$ cat src/rtl/util_cpack2_timestamp_insert.sv
// Buffers packed ADC blocks and inserts a 64-bit timestamp word ahead of every
// N-th block (and after any drop), for a DMA that accepts words with m_axis_ready.
module util_cpack2_timestamp_insert #(
    parameter int NUM_OF_CHANNELS     = 4,
    parameter int SAMPLES_PER_CHANNEL = 1,
    parameter int SAMPLE_DATA_WIDTH   = 16,
    parameter int FIFO_DEPTH          = 8,
    localparam int DW = NUM_OF_CHANNELS * SAMPLES_PER_CHANNEL * SAMPLE_DATA_WIDTH
) (
    input  logic          adc_clk,
    input  logic          resetn,
    input  logic [63:0]   timestamp,
    input  logic [31:0]   timestamp_every,
    input  logic          s_axis_valid,
    input  logic [DW-1:0] s_axis_data,
    input  logic          m_axis_xfer_req,
    output logic          m_axis_valid,
    input  logic          m_axis_ready,
    output logic [DW-1:0] m_axis_data,
    output logic          overflow,
    output logic          fsm_state
);

    localparam int AW = $clog2(FIFO_DEPTH);

    if (DW < 64) begin : g_width_check
        $error("util_cpack2_timestamp_insert: block width must be at least 64 bits");
    end
    if (FIFO_DEPTH < 4 || (FIFO_DEPTH & (FIFO_DEPTH - 1)) != 0) begin : g_depth_check
        $error("util_cpack2_timestamp_insert: FIFO_DEPTH must be a power of 2 and >= 4");
    end

    typedef enum logic {
        EMIT_TS   = 1'b0,
        EMIT_DATA = 1'b1
    } out_state_t;

    out_state_t state_q, state_d;

    logic [DW-1:0]         mem_data [FIFO_DEPTH];
    logic [63:0]           mem_ts   [FIFO_DEPTH];
    logic [FIFO_DEPTH-1:0] mem_flag;

    logic [AW-1:0] wr_ptr, rd_ptr;
    logic [AW:0]   count;
    logic [31:0]   blk_cnt_q, blk_cnt_d;
    logic          full, head_flag, pop, accept, drop, entry_flag;

    // Valid/ready: a word transfers on a rising edge where m_axis_valid and
    // m_axis_ready are both high; the word is held unchanged until then.
    assign full         = (count == (AW + 1)'(FIFO_DEPTH));
    assign m_axis_valid = (count != '0);
    assign head_flag    = mem_flag[rd_ptr];
    assign pop          = m_axis_valid && m_axis_ready && (!head_flag || state_q == EMIT_DATA);
    assign accept       = s_axis_valid && m_axis_xfer_req && (!full || pop);
    assign drop         = s_axis_valid && m_axis_xfer_req && full && !pop;
    assign entry_flag   = (timestamp_every != 32'd0) && (blk_cnt_q == 32'd0);
    assign fsm_state    = (state_q == EMIT_DATA);

    always_comb begin
        m_axis_data = '0;
        if (m_axis_valid) begin
            if (head_flag && state_q == EMIT_TS) begin
                m_axis_data[63:0] = mem_ts[rd_ptr];
            end else begin
                m_axis_data = mem_data[rd_ptr];
            end
        end
    end

    always_comb begin
        state_d = state_q;
        if (!m_axis_xfer_req) begin
            state_d = EMIT_TS;
        end else if (m_axis_valid && m_axis_ready) begin
            if (state_q == EMIT_TS && head_flag) begin
                state_d = EMIT_DATA;
            end else begin
                state_d = EMIT_TS;
            end
        end
    end

    // A drop forces the counter to 0 so the next accepted block is re-timestamped.
    always_comb begin
        blk_cnt_d = blk_cnt_q;
        if (!m_axis_xfer_req || timestamp_every == 32'd0 || drop) begin
            blk_cnt_d = 32'd0;
        end else if (accept) begin
            if (blk_cnt_q >= timestamp_every - 32'd1) begin
                blk_cnt_d = 32'd0;
            end else begin
                blk_cnt_d = blk_cnt_q + 32'd1;
            end
        end
    end

    always_ff @(posedge adc_clk or negedge resetn) begin
        if (!resetn) begin
            state_q   <= EMIT_TS;
            blk_cnt_q <= 32'd0;
            wr_ptr    <= '0;
            rd_ptr    <= '0;
            count     <= '0;
            overflow  <= 1'b0;
        end else begin
            state_q   <= state_d;
            blk_cnt_q <= blk_cnt_d;
            overflow  <= drop;
            if (!m_axis_xfer_req) begin
                wr_ptr <= '0;
                rd_ptr <= '0;
                count  <= '0;
            end else begin
                if (accept) begin
                    wr_ptr <= wr_ptr + 1'b1;
                end
                if (pop) begin
                    rd_ptr <= rd_ptr + 1'b1;
                end
                case ({accept, pop})
                    2'b10:   count <= count + 1'b1;
                    2'b01:   count <= count - 1'b1;
                    default: count <= count;
                endcase
            end
        end
    end

    // Storage needs no reset: entries are only read while count says they are valid.
    always_ff @(posedge adc_clk) begin
        if (accept) begin
            mem_data[wr_ptr] <= s_axis_data;
            mem_ts[wr_ptr]   <= timestamp;
            mem_flag[wr_ptr] <= entry_flag;
        end
    end

endmodule

$ cat config.mk
export PLATFORM = asap7
export DESIGN_NAME = util_cpack2_timestamp_insert
export DESIGN_NICKNAME = d
export VERILOG_FILES = /design/src/rtl/util_cpack2_timestamp_insert.sv
export SDC_FILE = /design/constraint.sdc
export NUM_CORES = 1
export LEC_CHECK = 0
export CAP_MARGIN = 20
export CORE_ASPECT_RATIO = 0.7
export CORE_MARGIN = 3
export CORE_UTILIZATION = 25
export CORNER = TC
export CTS_CLUSTER_DIAMETER = 25
export CTS_CLUSTER_SIZE = 25
export DETAILED_ROUTE_END_ITERATION = 8
export DONT_BUFFER_PORTS = 1
export GPL_ROUTABILITY_DRIVEN = 0
export PLACE_DENSITY_LB_ADDON = 0.25
export SETUP_SLACK_MARGIN = 10.0
export SLEW_MARGIN = 20
export SYNTH_ARGS = -nofsm -noshare
export SYNTH_HDL_FRONTEND = slang
export SYNTH_SLANG_ARGS = --single-unit
$ cat constraint.sdc
# times in ps, capacitances in fF
create_clock -name adc_clk -period 577 [get_ports adc_clk]
set_input_delay 28.85 -clock adc_clk [delete_from_list [all_inputs] [get_ports adc_clk]]
set_output_delay 28.85 -clock adc_clk [all_outputs]
set_load 2 [all_outputs]
$ cat asap7_excerpts/config.mk
# Some lines of asap7/config.mk
# A value set with ?= is a default, which the design's own settings replace.
export DONT_USE_CELLS          = *x1p*_ASAP7* *xp*_ASAP7*
export DONT_USE_CELLS          += SDF* ICG*
export MIN_ROUTING_LAYER       ?= M2
export MIN_CLK_ROUTING_LAYER   ?= M4
export MAX_ROUTING_LAYER       ?= M7
$ cat asap7_excerpts/tech.lef
# Some lines of asap7/lef/asap7_tech_1x_201209.lef
LAYER M1
  TYPE ROUTING ;
  DIRECTION VERTICAL ;
  PITCH 0.036 ;
  WIDTH 0.018 ;
END M1
LAYER M2
  TYPE ROUTING ;
  DIRECTION HORIZONTAL ;
  WIDTH 0.018 ;
  PITCH 0.045 0.036 ;
END M2
LAYER M3
  TYPE ROUTING ;
  DIRECTION VERTICAL ;
  PITCH 0.036 ;
  WIDTH 0.018 ;
END M3
LAYER M4
  TYPE ROUTING ;
  DIRECTION HORIZONTAL ;
  PITCH 0.048 ;
  WIDTH 0.024 ;
END M4
LAYER M5
  TYPE ROUTING ;
  DIRECTION VERTICAL ;
  PITCH 0.048 ;
  WIDTH 0.024 ;
END M5
LAYER M6
  TYPE ROUTING ;
  DIRECTION HORIZONTAL ;
  PITCH 0.064 ;
  WIDTH 0.032 ;
END M6
LAYER M7
  TYPE ROUTING ;
  DIRECTION VERTICAL ;
  PITCH 0.064 ;
  WIDTH 0.032 ;
  TYPE ROUTING ;
  DIRECTION VERTICAL ;
END M7
# Some lines of asap7/lef/asap7sc7p5t_28_R_1x_220121a.lef
SITE asap7sc7p5t
  CLASS CORE ;
  SIZE 0.054 BY 0.270 ;
END asap7sc7p5t
$ cat asap7_excerpts/setRC.tcl
# Some lines of asap7/setRC.tcl
# Resistance in kohm and capacitance in fF, per um of wire. Final timing uses extracted values instead.
set_layer_rc -layer M2 -resistance 4.62311E-02 -capacitance 1.84542E-01
set_layer_rc -layer M3 -resistance 3.63251E-02 -capacitance 1.53955E-01
set_layer_rc -layer M4 -resistance 2.03083E-02 -capacitance 1.89434E-01
set_layer_rc -layer M5 -resistance 1.93005E-02 -capacitance 1.71593E-01
set_layer_rc -layer M6 -resistance 1.18619E-02 -capacitance 1.76146E-01
set_layer_rc -layer M7 -resistance 1.25311E-02 -capacitance 1.47030E-01
set_wire_rc -signal -resistance 3.23151E-02 -capacitance 1.73323E-01
set_wire_rc -clock -resistance 5.13971E-02 -capacitance 1.44549E-01
$ cat asap7_excerpts/cells.lib
/* An excerpt, not the whole library; the values are those that the flow read. It holds, for a
   selection of cell families, the type with the most total area after synthesis of the first run.
   It also covers part of the worst setup path after layout of the first run. Delay tables are given
   for some arcs of that path, cut to the rows and columns near its slews and loads. Where several
   tables fit an arc's edges, the slowest sets its delay; tables that set no delay on this path are
   left out. The other tables are samples, cut to their first index points. All files have the units
   and conditions of the first. Other cells, attributes and tables are omitted. */
/* asap7/lib/NLDM/asap7sc7p5t_AO_RVT_TT_nldm_211120.lib.gz */
library (asap7sc7p5t_AO_RVT_TT_nldm_211120) {
  delay_model : table_lookup;
  capacitive_load_unit (1,ff);
  leakage_power_unit : "1pW";
  time_unit : "1ps";
  voltage_unit : "1V";
  nom_temperature : 25;
  nom_voltage : 0.7;
  operating_conditions (PVT_0P7V_25C) {
    process : 1;
    temperature : 25;
    voltage : 0.7;
  }
  power_lut_template (power_template_7x7_x1) {
    variable_1 : input_transition_time;
    variable_2 : total_output_net_capacitance;
  }
  cell (AO21x1_ASAP7_75t_R) {
    area : 0.08748;
    leakage_power () {
      value : 121.333;
    }
    pin (Y) {
      direction : output;
      function : "(A1 * A2) + (B)";
      internal_power () {
        related_pin : "B";
        when : "(!A1 * !A2)";
        rise_power (power_template_7x7_x1) {
          index_1 ("5, 10");
          index_2 ("0.72, 1.44, 2.88");
          values ( \
            "0.101072, 0.105126, 0.108445", \
            "0.096912, 0.100737, 0.104178" \
          );
        }
      }
    }
    pin (A1) {
      direction : input;
      capacitance : 0.556025;
    }
    pin (A2) {
      direction : input;
      capacitance : 0.57002;
    }
    pin (B) {
      direction : input;
      capacitance : 0.570737;
    }
  }
}
/* asap7/lib/NLDM/asap7sc7p5t_INVBUF_RVT_TT_nldm_220122.lib.gz */
library (asap7sc7p5t_INVBUF_RVT_TT_nldm_211120) {
  lu_table_template (delay_template_7x7_x1) {
    variable_1 : input_net_transition;
    variable_2 : total_output_net_capacitance;
  }
  cell (BUFx6f_ASAP7_75t_R) {
    area : 0.1458;
    pin (Y) {
      direction : output;
      function : "A";
      timing () {
        related_pin : "A";
        timing_sense : positive_unate;
        timing_type : combinational;
        cell_rise (delay_template_7x7_x1) {
          index_1 ("20, 40");
          index_2 ("5.76, 11.52");
          values ( \
            "22.1322, 26.3731", \
            "27.1907, 31.4782" \
          );
        }
      }
    }
    pin (A) {
      direction : input;
      capacitance : 1.20287;
    }
  }
}
/* asap7/lib/NLDM/asap7sc7p5t_OA_RVT_TT_nldm_211120.lib.gz */
library (asap7sc7p5t_OA_RVT_TT_nldm_211120) {
  lu_table_template (delay_template_7x7_x1) {
    variable_1 : input_net_transition;
    variable_2 : total_output_net_capacitance;
  }
  cell (OA211x2_ASAP7_75t_R) {
    area : 0.11664;
    leakage_power () {
      value : 158.446;
    }
    pin (Y) {
      direction : output;
      function : "(A1 * B * C) + (A2 * B * C)";
      timing () {
        related_pin : "C";
        timing_sense : positive_unate;
        timing_type : combinational;
        when : "(A1 * A2 * B)";
        cell_fall (delay_template_7x7_x1) {
          index_1 ("5, 10");
          index_2 ("1.44, 2.88");
          values ( \
            "37.0058, 41.0607", \
            "38.6479, 42.7264" \
          );
        }
      }
    }
    pin (A1) {
      direction : input;
      capacitance : 0.488092;
    }
    pin (A2) {
      direction : input;
      capacitance : 0.516908;
    }
    pin (B) {
      direction : input;
      capacitance : 0.393812;
    }
    pin (C) {
      direction : input;
      capacitance : 0.404454;
    }
  }
  cell (OA21x2_ASAP7_75t_R) {
    area : 0.10206;
    pin (Y) {
      direction : output;
      function : "(A1 * B) + (A2 * B)";
      timing () {
        related_pin : "A1";
        timing_sense : positive_unate;
        timing_type : combinational;
        cell_fall (delay_template_7x7_x1) {
          index_1 ("10, 20");
          index_2 ("1.44, 2.88");
          values ( \
            "25.1168, 28.5936", \
            "27.6404, 31.1131" \
          );
        }
      }
    }
    pin (A1) {
      direction : input;
      capacitance : 0.554684;
    }
    pin (A2) {
      direction : input;
      capacitance : 0.584891;
    }
    pin (B) {
      direction : input;
      capacitance : 0.572654;
    }
  }
}
/* asap7/lib/NLDM/asap7sc7p5t_SEQ_RVT_TT_nldm_220123.lib */
library (asap7sc7p5t_SEQ_RVT_TT_nldm_220123) {
  lu_table_template (delay_template_7x7) {
    variable_1 : input_net_transition;
    variable_2 : total_output_net_capacitance;
  }
  power_lut_template (passive_power_template_7x1) {
    variable_1 : input_transition_time;
  }
  cell (DFFASRHQNx1_ASAP7_75t_R) {
    area : 0.37908;
    pin (QN) {
      direction : output;
      function : "IQN";
      timing () {
        related_pin : "CLK";
        timing_sense : non_unate;
        timing_type : rising_edge;
        cell_rise (delay_template_7x7) {
          index_1 ("20, 40");
          index_2 ("1.44, 2.88, 5.76");
          values ( \
            "61.5683, 70.0939, 84.197", \
            "67.1315, 75.668, 89.7751" \
          );
        }
      }
    }
    pin (CLK) {
      direction : input;
      capacitance : 0.462899;
    }
    pin (D) {
      direction : input;
      capacitance : 0.561679;
    }
    pin (RESETN) {
      direction : input;
      capacitance : 0.73979;
    }
    pin (SETN) {
      direction : input;
      capacitance : 1.07945;
    }
    ff (IQN,IQNN) {
      clear : "!SETN";
      clocked_on : "CLK";
      next_state : "!D";
      preset : "!RESETN";
    }
  }
  cell (DFFHQNx1_ASAP7_75t_R) {
    area : 0.2916;
    leakage_power () {
      value : 229.737;
    }
    pin (QN) {
      direction : output;
      function : "IQN";
    }
    pin (CLK) {
      direction : input;
      capacitance : 0.474736;
      internal_power () {
        when : "(!D * !QN)";
        fall_power (passive_power_template_7x1) {
          index_1 ("5, 10");
          values ( \
            "0.573837, 0.570405" \
          );
        }
      }
    }
    pin (D) {
      direction : input;
      capacitance : 0.558822;
    }
    ff (IQN,IQNN) {
      clocked_on : "CLK";
      next_state : "!D";
    }
  }
}
/* asap7/lib/NLDM/asap7sc7p5t_SIMPLE_RVT_TT_nldm_211120.lib.gz */
library (asap7sc7p5t_SIMPLE_RVT_TT_nldm_211120) {
  lu_table_template (delay_template_7x7_x1) {
    variable_1 : input_net_transition;
    variable_2 : total_output_net_capacitance;
  }
  cell (AND3x2_ASAP7_75t_R) {
    area : 0.10206;
    pin (Y) {
      direction : output;
      function : "(A * B * C)";
      timing () {
        related_pin : "C";
        timing_sense : positive_unate;
        timing_type : combinational;
        cell_fall (delay_template_7x7_x1) {
          index_1 ("10, 20, 40");
          index_2 ("2.88, 5.76");
          values ( \
            "22.4499, 27.6048", \
            "26.1804, 31.3764", \
            "32.6338, 37.8482" \
          );
        }
      }
    }
    pin (A) {
      direction : input;
      capacitance : 0.590458;
    }
    pin (B) {
      direction : input;
      capacitance : 0.550805;
    }
    pin (C) {
      direction : input;
      capacitance : 0.584114;
    }
  }
  cell (NAND2x1_ASAP7_75t_R) {
    area : 0.08748;
    leakage_power () {
      value : 91.2355;
    }
    pin (Y) {
      direction : output;
      function : "(!A) + (!B)";
      timing () {
        related_pin : "B";
        timing_sense : negative_unate;
        timing_type : combinational;
        cell_fall (delay_template_7x7_x1) {
          index_1 ("10, 20, 40");
          index_2 ("0.72, 1.44");
          values ( \
            "8.14373, 10.2745", \
            "10.2158, 13.1088", \
            "12.9037, 16.8992" \
          );
        }
      }
    }
    pin (A) {
      direction : input;
      capacitance : 0.990183;
    }
    pin (B) {
      direction : input;
      capacitance : 0.990331;
    }
  }
  cell (NOR2x1_ASAP7_75t_R) {
    area : 0.08748;
    leakage_power () {
      value : 82.0628;
    }
    pin (Y) {
      direction : output;
      function : "(!A * !B)";
    }
    pin (A) {
      direction : input;
      capacitance : 1.00136;
    }
    pin (B) {
      direction : input;
      capacitance : 1.01718;
    }
  }
  cell (OR3x1_ASAP7_75t_R) {
    area : 0.08748;
    pin (Y) {
      direction : output;
      function : "(A) + (B) + (C)";
      timing () {
        related_pin : "C";
        timing_sense : positive_unate;
        timing_type : combinational;
        cell_fall (delay_template_7x7_x1) {
          index_1 ("10, 20, 40");
          index_2 ("1.44, 2.88");
          values ( \
            "32.6708, 38.621", \
            "34.7543, 40.6799", \
            "38.4776, 44.4442" \
          );
        }
      }
    }
    pin (A) {
      direction : input;
      capacitance : 0.591509;
    }
    pin (B) {
      direction : input;
      capacitance : 0.553062;
    }
    pin (C) {
      direction : input;
      capacitance : 0.553348;
    }
  }
}
Cells and area after synthesis of the first run, for the excerpt's cell types

Cells by type:

| cell type                     | number | area (um2) |
|---|---|---|
| DFFHQNx1                      | 1032   | 300.931 |
| AO21x1                        | 1194   | 104.451 |
| NOR2x1                        | 936    | 81.881 |
| OA211x2                       | 534    | 62.286 |
| NAND2x1                       | 402    | 35.167 |
| DFFASRHQNx1                   | 44     | 16.680 |
| OR3x1                         | 168    | 14.697 |
| OA21x2                        | 80     | 8.165 |
| types not in the excerpt (31) | 1562   | 121.714 |
| all cells                     | 5952   | 745.971 |

Slew, load and delay along the final worst setup path of the first run

With extracted wires. A load is pins plus wire; the timer also models wire resistance, so a delay can differ from the table's value at that load.

Path type: register -> output
Clock arrival at the launching flip-flop: 100.5 ps

Arc by arc:

| cell type   | pins      | transitions  | wire delay to the input (ps) | input slew (ps) | load capacitance (fF) | cell delay (ps) | arrival at the output (ps) |
|---|---|---|---|---|---|---|---|
| DFFASRHQNx1 | CLK -> QN | rise -> rise | 0.0                          | 20.4            | 2.02                  | 65.0            | 165.5 |
| BUFx6f      | A -> Y    | rise -> rise | 0.2                          | 32.0            | 7.74                  | 26.1            | 191.8 |
| NAND2x1     | B -> Y    | rise -> fall | 1.6                          | 17.6            | 0.47                  | 8.8             | 202.2 |
| OA211x2     | C -> Y    | fall -> fall | 0.0                          | 9.8             | 1.00                  | 37.3            | 239.5 |
| OR3x1       | C -> Y    | fall -> fall | 0.1                          | 13.8            | 2.40                  | 37.3            | 277.0 |
| AND3x2      | C -> Y    | fall -> fall | 0.1                          | 24.5            | 3.12                  | 27.9            | 305.1 |
| BUFx10      | A -> Y    | fall -> fall | 0.4                          | 16.1            | 55.87                 | 30.2            | 335.7 |
| OR3x1       | A -> Y    | fall -> fall | 60.2                         | 190.3           | 2.40                  | 66.4            | 462.3 |
| OA211x2     | B -> Y    | fall -> fall | 0.7                          | 27.3            | 0.62                  | 40.6            | 503.6 |
| OA21x2      | A1 -> Y   | fall -> fall | 0.0                          | 16.6            | 2.78                  | 29.8            | 533.4 |

Arrival: 534.0 ps
Data required time: 548.2 ps
Path slack: 14.2 ps

==> run summary, run 1 <==
Status: complete, no violations
Synth warnings: 1
Yosys top cell area share: 0.403
Combinational fraction of design power: 0.412
Final setup fails: 0
DR WL/cell: 2.92 microns
FP Rows: 168
Post-Syn Instances: 5,952
Initial Util: 0.252
DP Wirelength: 13,100 microns
Post-synthesis register bit count: 1,076
Synth unique cells: 39
Count leader, synth: AO21x1
Core box area: 2960 sq um
PD cells: 10,600 nW/um^2
Hold Crit Class: in -> reg
Sequential share of the synthesized area: 0.426
GRT Util Overall: 0.0651
CP Data Required Time: 548 ps
Number of global-route vias before repair: 48,100
Htree depth: 2
Area grow syn2layout: 12.8%
Worst Clk Skew: 13.8 ps
Net Sw Power: 0.00294 W
Final hold slack: 21.4 ps
Routed vias: 54,100
Max cap viols: 0
IO Count: 232
Clock share of power: 0.183
Slew headroom: 0.196
Synth top cells by count: AO21x1, DFFHQNx1, NOR2x1
Port bufs: 0
Final ANT Viol Nets: 0
Post-synth ARST share: 0.0409
CP max FO: 58
Post-synth top flop: DFFHQNx1
Share of layout cells above drive strength 1: 0.319
Antenna Cells: 0
CTS tree: built
Via density: 7.55
Die Area: 3690 sq um
Die Wd: 71.3 microns
Final period util: 0.975
Sw Share: 0.330
Fin. max-slew vios: 0
P_leak: 777 nW
Clock sinks: 1,076
Fmax: 1.78 GHz
Minimum clock period: 563 ps
Die height: 51.7 microns
VDD IR max: 0.00495 V
Cell Area, Synth: 746 sq um
Clock Tree Root: BUFx16f
First-pass GRT wire length: 30,000 microns
Remaining Overflow, GRT: 0
Startpoint Class: flip-flop
Crit. End Element: output port
CP arrival: 534 ps
Clock slew at reported path FFs: 21 ps
CTS buffer count: 49
RSZ-0062 raised after global routing: true
Clock Path Buffers: 3
Hold Fails Final Rpt: 0
Total Nets Final: 6,817
Dominant cell type by area after synthesis: DFFHQNx1
Routed WL: 20,900 microns
Syn avg cell area: 0.125 sq um
Drt pass-1 iters: 4
Setup CP Type: reg -> out
1st-iter DRT viols: 1,108
Largest net degree at the start of global routing: 81
Clk Latency, worst-skew pair: 101 ps
Ranking of synthesized cells by area: DFFHQNx1, AO21x1, NOR2x1
Sequential share of power: 0.404
Core Util, Final: 0.284
Worst-Margin Slew: 257 ps
Pint: 0.00595 W
Post-route DRC: 0
==> power by group through the flow <==
stage	combinational (W)	clock, W	sequential, W
after global placement	0.00333	0	0.00368
after floorplan	0.00285	0	0.00364
after global routing	0.00390	0.00172	0.00363
after detailed placement	0.00334	0	0.00368
final	0.00367	0.00163	0.00360
after CTS	0.00367	0.00166	0.00360
==> placed cells by master (no fill, tap or decap), types with 25 or more instances in the layout <==
| cell type | count |
|---|---|
| OA21x2 | 80 |
| OAI21x1 | 150 |
| AND3x1 | 25 |
| DFFASRHQNx1 | 44 |
| OR3x1 | 168 |
| AO21x1 | 1194 |
| TIEHIx1 | 44 |
| OR2x2 | 148 |
| BUFx6f | 48 |
| NAND2x1 | 401 |
| DFFHQNx1 | 1032 |
| NOR2x1 | 935 |
| BUFx3 | 102 |
| BUFx2 | 909 |
| BUFx24 | 50 |
| INVx1 | 448 |
| AND2x2 | 155 |
| OA211x2 | 534 |
==> flip-flops by register name (all words and copies together) (netlist names) <==
signal     count
wr_ptr         3
blk_cnt_q     32
mem_flag       8
fsm_state      1
mem_data     512
mem_ts       512
count          4
overflow       1
rd_ptr         3
==> worst max-delay path, cell delays in order (launching register included) <==
cell         delay (ps)
DFFASRHQNx1          65
BUFx6f               26
NAND2x1               9
OA211x2              37
OR3x1                37
AND3x2               28
BUFx10               30
OR3x1                66
OA211x2              41
OA21x2               30
==> cells by family after synthesis <==
group	synth area share
AND/OR/NAND/NOR	0.225
XOR/XNOR	0.00602
flip-flops	0.426
adder cells (fa/ha/maj)	0.00160
other	0.0000586
AO/OA/AOI/OAI	0.267
buffers and inverters	0.0741
==> layer usage <==
metal	wire, microns	part of all wire	track usage
M7	0	0	0
M6	0	0	0
M5	554	0.026	0.0117
M4	1340	0.064	0.0140
M3	9290	0.44	0.123
M2	9740	0.47	0.168
==> final timing paths <==
check | start | endpoint | slack (ps) | cells after the start
setup reg to reg | rd_ptr[0] | mem_ts[4][20] | 34 | 14
min in group asynchronous | resetn | blk_cnt_q[27] | 25 | 8
hold / removal | timestamp[16] | mem_ts[6][16] | 21 | 5
max in group asynchronous | resetn | blk_cnt_q[9] | 456 | 10
setup / recovery | rd_ptr[0] | m_axis_data[31] | 14 | 9
hold reg to reg | count[2] | count[2] | 61 | 1
==> area by class of cell <==
| cell class | instances | area (sq um) |
|---|---|---|
| Fill cell | 13000 | 2120 |
| Multi-Input combinational cell | 3939 | 373 |
| Sequential cell | 1076 | 318 |
| Timing Repair Buffer | 1089 | 91.0 |
| Clock buffer | 56 | 21.7 |
| Inverter | 451 | 19.8 |
| Tap cell | 506 | 14.8 |
| Tie cell | 44 | 1.92 |
| Clock inverter | 3 | 1.37 |
==> timing repair <==
action / 4_1_cts / 5_1_grt
setup buffers: 5 / 6
gates cloned: 3 / 6
setup endpoints to repair: 61 / 62
endpoints found under the hold margin: 1119 / 21
pin swaps: 7 / 16
hold buffers: 900 / 3
gates resized for setup: 36 / 20
==> stage by stage <==
step | instances | worst slack (ps) | power [W] | cell area [sq um] | TNS (ps)
detailed placement | 6176 | 47.1 | 0.00702 | 745 | 0
CTS | 7143 | 4.97 | 0.00893 | 836 | 0
finish | 7164 | 14.2 | 0.00889 | 841 | 0
global placement | 6176 | 51.8 | 0.00701 | 745 | 0
floorplan | 5995 | 74.9 | 0.00649 | 748 | 0
global route | 7164 | -9.30 | 0.00924 | 841 | -10.2
No activity file was read; power rests on OpenSTA's default activity.
==> inputs of run 2 (changes only) <==
Settings changed: PLACE_DENSITY set to 0.38, PLACE_DENSITY_LB_ADDON 0.25 to not set.
==> run 2 against run 1 <==
- worst hold slack worse by 4.2 ps
- critical path type unchanged
- power up 2.3%
- critical path depth down 1
- register-to-register slack worse by 3 ps
==> run summary, run 2 (same netlist as run 1, synthesis figures left out) <==
Number of global-route vias before repair: 47,100
Remaining Overflow, GRT: 0
Multi-input gate area: 373 sq um
Fin. max-slew vios: 0
Max cap viols: 0
Post-route DRC: 0
Pint: 0.00601 W
Net Sw Power: 0.00308 W
Total Nets Final: 6,763
Worst Clk Skew: 12.0 ps
CP arrival: 548 ps
Setup CP Type: reg -> out
Hold Fails Final Rpt: 0
Die Area: 3690 sq um
Clock Path Buffers: 3
Largest net degree at the start of global routing: 147
DR WL/cell: 3.24 microns
VDD IR max: 0.00404 V
Final Non-Filler Cells: 7,111
Sequential share of power: 0.395
Combinational fraction of design power: 0.424
RSZ-0062 raised after global routing: true
1st-iter DRT viols: 1,148
Placed cells: 6,154
Number of fill cells: 13,600
Port bufs: 0
Clk Latency, worst-skew pair: 100 ps
Clock Tree Root: BUFx16f
Minimum clock period: 577 ps
Worst-Margin Slew: 264 ps
Htree depth: 2
Startpoint Class: flip-flop
Clock sinks: 1,076
Slew headroom: 0.175
Final period util: 1.00
Die Wd: 71.3 microns
Crit. End Element: output port
First-pass GRT wire length: 31,900 microns
Sw Share: 0.339
Die height: 51.7 microns
Area grow syn2layout: 12.6%
Initial Util: 0.252
Share of layout cells above drive strength 1: 0.314
Fmax: 1.73 GHz
Final setup fails: 0
FP Rows: 168
Core box area: 2960 sq um
CTS buffer count: 49
Commonest non-fill, non-tap cell in the layout: AO21x1
DP Wirelength: 14,800 microns
Drt pass-1 iters: 4
Routed WL: 23,100 microns
Antenna Cells: 0
Via density: 7.71
Clock slew at reported path FFs: 29 ps
CP max FO: 72
P_leak: 781 nW
Commonest non-fill, non-tap cells in the layout: AO21x1, DFFHQNx1, NOR2x1, BUFx2, OA211x2
GRT Util Overall: 0.0708
PD cells: 10,800 nW/um^2
Register Area: 318 sq um
Hold Crit Class: in -> reg
Status: complete, no violations
Routed vias: 54,800
Setup_tns: 0 ps
Biggest regs: mem_data x512, mem_ts x512, blk_cnt_q x32
CP Data Required Time: 548 ps
Final ANT Viol Nets: 0
CTS tree: built
IO Count: 232
Clock share of power: 0.181
-- run 2: cell count changes in the layout (fill, tap and decap cells not counted), moves of 2 or more --
| cell | previous run | this run |
|---|---|---|
| BUFx12f | 5 | 7 |
| BUFx4 | 3 | 6 |
| BUFx6f | 48 | 55 |
| BUFx2 | 909 | 868 |
| BUFx10 | 9 | 14 |
| BUFx3 | 102 | 68 |
| BUFx24 | 50 | 55 |
-- run 2: worst max-delay path: stages, from the launching register on --
cell,delay (ps)
DFFASRHQNx1,66
BUFx6f,29
BUFx16f,27
BUFx16f,32
BUFx16f,66
OA211x2,33
OR3x1,32
OA211x2,36
OA21x2,34
-- run 2: power groups by stage --
stage | sequential, W | clock, W | combinational [W]
global placement | 0.00368 | 0 | 0.00345
detailed placement | 0.00368 | 0 | 0.00345
finish | 0.00360 | 0.00165 | 0.00385
floorplan | 0.00364 | 0 | 0.00285
CTS | 0.00360 | 0.00168 | 0.00377
global route | 0.00363 | 0.00174 | 0.00408
-- run 2: repair_timing --
item / 4_1_cts / 5_1_grt
hold buffers: 860 / 0
pin swaps: 3 / 24
gates cloned: 1 / 14
endpoints found under the hold margin: 1119 / 0
setup endpoints to repair: 61 / 52
gates resized for setup: 12 / 34
setup buffers: 8 / 7
-- run 2: routing by layer --
metal,up-vias,part of all wire,GRT usage,routed length [microns]
M4,292,0.064,0.0170,1480
M1,21100,-,-,-
M3,2064,0.40,0.120,9330
M7,-,0,0,0
M5,2,0.031,0.0147,709
M6,0,0,0,0
M2,31300,0.50,0.195,11600
-- run 2: metrics by stage --
stage | util | cell area [sq um] | power [W] | hold WS [ps] | worst slack (ps)
after floorplan | - | 748 | 0.00649 | 7.69 | 74.9
after global placement | 0.252 | 745 | 0.00713 | 11.4 | 47.5
after detailed placement | 0.252 | 745 | 0.00713 | 11.3 | 47.9
final | 0.284 | 840 | 0.00909 | 17.2 | 0.258
after CTS | 0.281 | 832 | 0.00906 | 0.0413 | 11.0
after global routing | 0.284 | 840 | 0.00945 | 11.9 | -9.78
-- run 2: layout make-up --
cell class / instances / area share
clock buffer: 58 / 0.0265
tie: 44 / 0.00229
timing repair buffer: 1035 / 0.107
inverter: 451 / 0.0236
multi-input combinational: 3939 / 0.444
sequential: 1076 / 0.378
tap: 506 / 0.0176
clock inverter: 2 / 0.000833
-- run 2: worst paths after layout --
path | start | endpoint | slack, ps | depth (start not counted)
max in group asynchronous | resetn | blk_cnt_q[19] | 488 | 5
worst max-delay path | rd_ptr[0] | m_axis_data[53] | 0.3 | 8
worst min-delay path | timestamp[15] | mem_ts[6][15] | 17 | 5
worst min register to register | count[2] | count[2] | 61 | 1
worst max register to register | blk_cnt_q[4] | blk_cnt_q[31] | 31 | 9
min in group asynchronous | resetn | blk_cnt_q[4] | 32 | 5
==> inputs of run 3 (changes only) <==
Settings changed: CORE_UTILIZATION 25 to 30, PLACE_DENSITY 0.38 to 0.43.
==> run 3 against run 2 <==
- power is 2.0% lower
- clock power hardly changed
- worst hold slack worse by 3.6 ps
- die area is 15% lower
- critical path depth is 1 lower
- sequential share of layout area is 0.26 points higher
- utilization is 5.5 points higher
- clock-buffer cell count is 1 lower
- sequential power hardly changed
- routed wire length is 10% lower
==> run summary, run 3 (same netlist as run 1, synthesis figures left out) <==
Crit. End Element: output port
Routed length on M2: 9940 microns
Max cap viols: 0
Setup CP Type: reg -> out
Via density: 7.63
Worst Setup EP: m_axis_data[18]
CP Data Required Time: 548 ps
Worst r2r dst: blk_cnt_q[31]
RSZ-0062 raised after global routing: false
Largest net degree at the start of global routing: 143
P_leak: 765 nW
Final setup fails: 0
DP Wirelength: 12,700 microns
Clock sinks: 1,076
Clock Tree Root: BUFx16f
Setup_tns: 0 ps
Final hold slack: 13.6 ps
Worst-Margin Slew: 245 ps
Die Wd: 65.6 microns
Status: complete, no violations
Multi-input gate area: 373 sq um
Minimum clock period: 555 ps
1st-iter DRT viols: 1,168
Final Non-Filler Cells: 7,065
Core Util, Final: 0.339
Post-route DRC: 0
Final ANT Viol Nets: 0
Final period util: 0.963
Register-to-register setup slack: 42 ps
GRT Util Overall: 0.0752
Clk Latency, worst-skew pair: 100 ps
CP arrival: 527 ps
First-pass GRT wire length: 29,500 microns
Startpoint Class: flip-flop
Placed cells: 6,116
Worst Clk Skew: 14.9 ps
Slowest stage delay, CP: 76 ps
Fmax: 1.80 GHz
Clock Path Buffers: 3
Die Area: 3130 sq um
Clock slew at reported path FFs: 19 ps
Htree depth: 2
Total Nets Final: 6,763
Worst Reg-to-Reg Cells: 9
Core box area: 2460 sq um
CP max FO: 79
FP Rows: 153
Die height: 47.7 microns
CTS tree: built
Hold Crit Class: in -> async
M3 wire len: 8960 microns
Drt pass-1 iters: 4
VDD IR max: 0.00514 V
PD cells: 10,700 nW/um^2
Antenna Cells: 0
Critical path startpoint: rd_ptr[1]
Remaining Overflow, GRT: 0
Highest routing layer actually used: M7
Number of global-route vias before repair: 47,300
WL M4: 1310 microns
Number of fill cells: 11,700
Worst setup margin: 21.5 ps
Port bufs: 0
Reg-to-reg startpoint: blk_cnt_q[4]
Most common cell type on the critical path: OA211x2
Area grow syn2layout: 11.8%
Commonest non-fill, non-tap cell in the layout: AO21x1
Worst-path cell chain: BUFx3 -> BUFx12f -> BUFx16f -> OA211x2 -> OR3x1 -> OA211x2 -> OA21x2
Slew headroom: 0.236
Routed vias: 53,900
Routed WL: 20,800 microns
Share of layout cells above drive strength 1: 0.313
Hold Fails Final Rpt: 0
IO Count: 232
Initial Util: 0.303
Crit-path slowest cell: DFFASRHQNx1
Commonest non-fill, non-tap cells in the layout: AO21x1, DFFHQNx1, NOR2x1, BUFx2, OA211x2
Biggest regs: mem_data x512, mem_ts x512, blk_cnt_q x32
DR WL/cell: 2.94 microns
Register Area: 318 sq um
CTS buffer count: 49
Pre-CTS WS: 51.4 ps
Fin. max-slew vios: 0
run 3: cell types whose count changed in the layout (fill, tap and decap cells not counted), sizes merged:
cell  before   now
BUF     1093  1092
run 3: layout make-up:
class | count | area share
multi-input cells | 3939 | 0.447
flip-flops and latches | 1076 | 0.381
repair buffers | 1035 | 0.102
clock buffers | 57 | 0.0266
inverters | 451 | 0.0238
well taps | 461 | 0.0161
tie cells | 44 | 0.00231
clock inverters | 2 | 0.000839
run 3: timing repair:
| action | in CTS | in global routing |
|---|---|---|
| cloned | 0 | 5 |
| gates resized for setup | 11 | 14 |
| endpoints found under the setup margin | 64 | 37 |
| hold endpoints to repair | 1110 | 4 |
| setup buffers | 5 | 6 |
| pin swaps | 2 | 8 |
| hold buffers | 867 | 2 |
run 3: how the worst min path moves through the flow:
stage,start,to,slack (ps),depth (start not counted)
2_1_floorplan,resetn,blk_cnt_q[0],8,0
3_3_place_gp,resetn,blk_cnt_q[29],12,0
3_5_place_dp,resetn,blk_cnt_q[26],12,0
4_1_cts,timestamp[19],mem_ts[0][19],0.1,5
5_1_grt,resetn,blk_cnt_q[29],4,7
6_report,resetn,blk_cnt_q[29],14,7
run 3: critical path: cells and delay by family (launching register included):
kind | cells | cell delay, ps
buf+inv | 3 | 122
flops | 1 | 76
compound gates | 3 | 129
simple gates | 1 | 38
run 3: report_power, final:
group / switching (W) / internal (W) / total [W]
Combinational: 0.00175 / 0.00193 / 0.00368
Sequential: 0.000429 / 0.00317 / 0.00360
Clock: 0.000764 / 0.000875 / 0.00164
Total: 0.00294 / 0.00597 / 0.00891
run 3: layer usage:
metal  vias to the layer above  track usage
M5                           2       0.0132
M6                           2            0
M2                       30400        0.199
M3                        2123        0.138
M4                         273       0.0153
M1                       21100            -
M7                           -            0
run 3: stage by stage:
stage | area, sq um | power [W]
5_1_grt | 834 | 0.00925
4_1_cts | 830 | 0.00893
6_report | 834 | 0.00891
2_1_floorplan | 748 | 0.00649
3_3_place_gp | 743 | 0.00700
3_5_place_dp | 743 | 0.00700
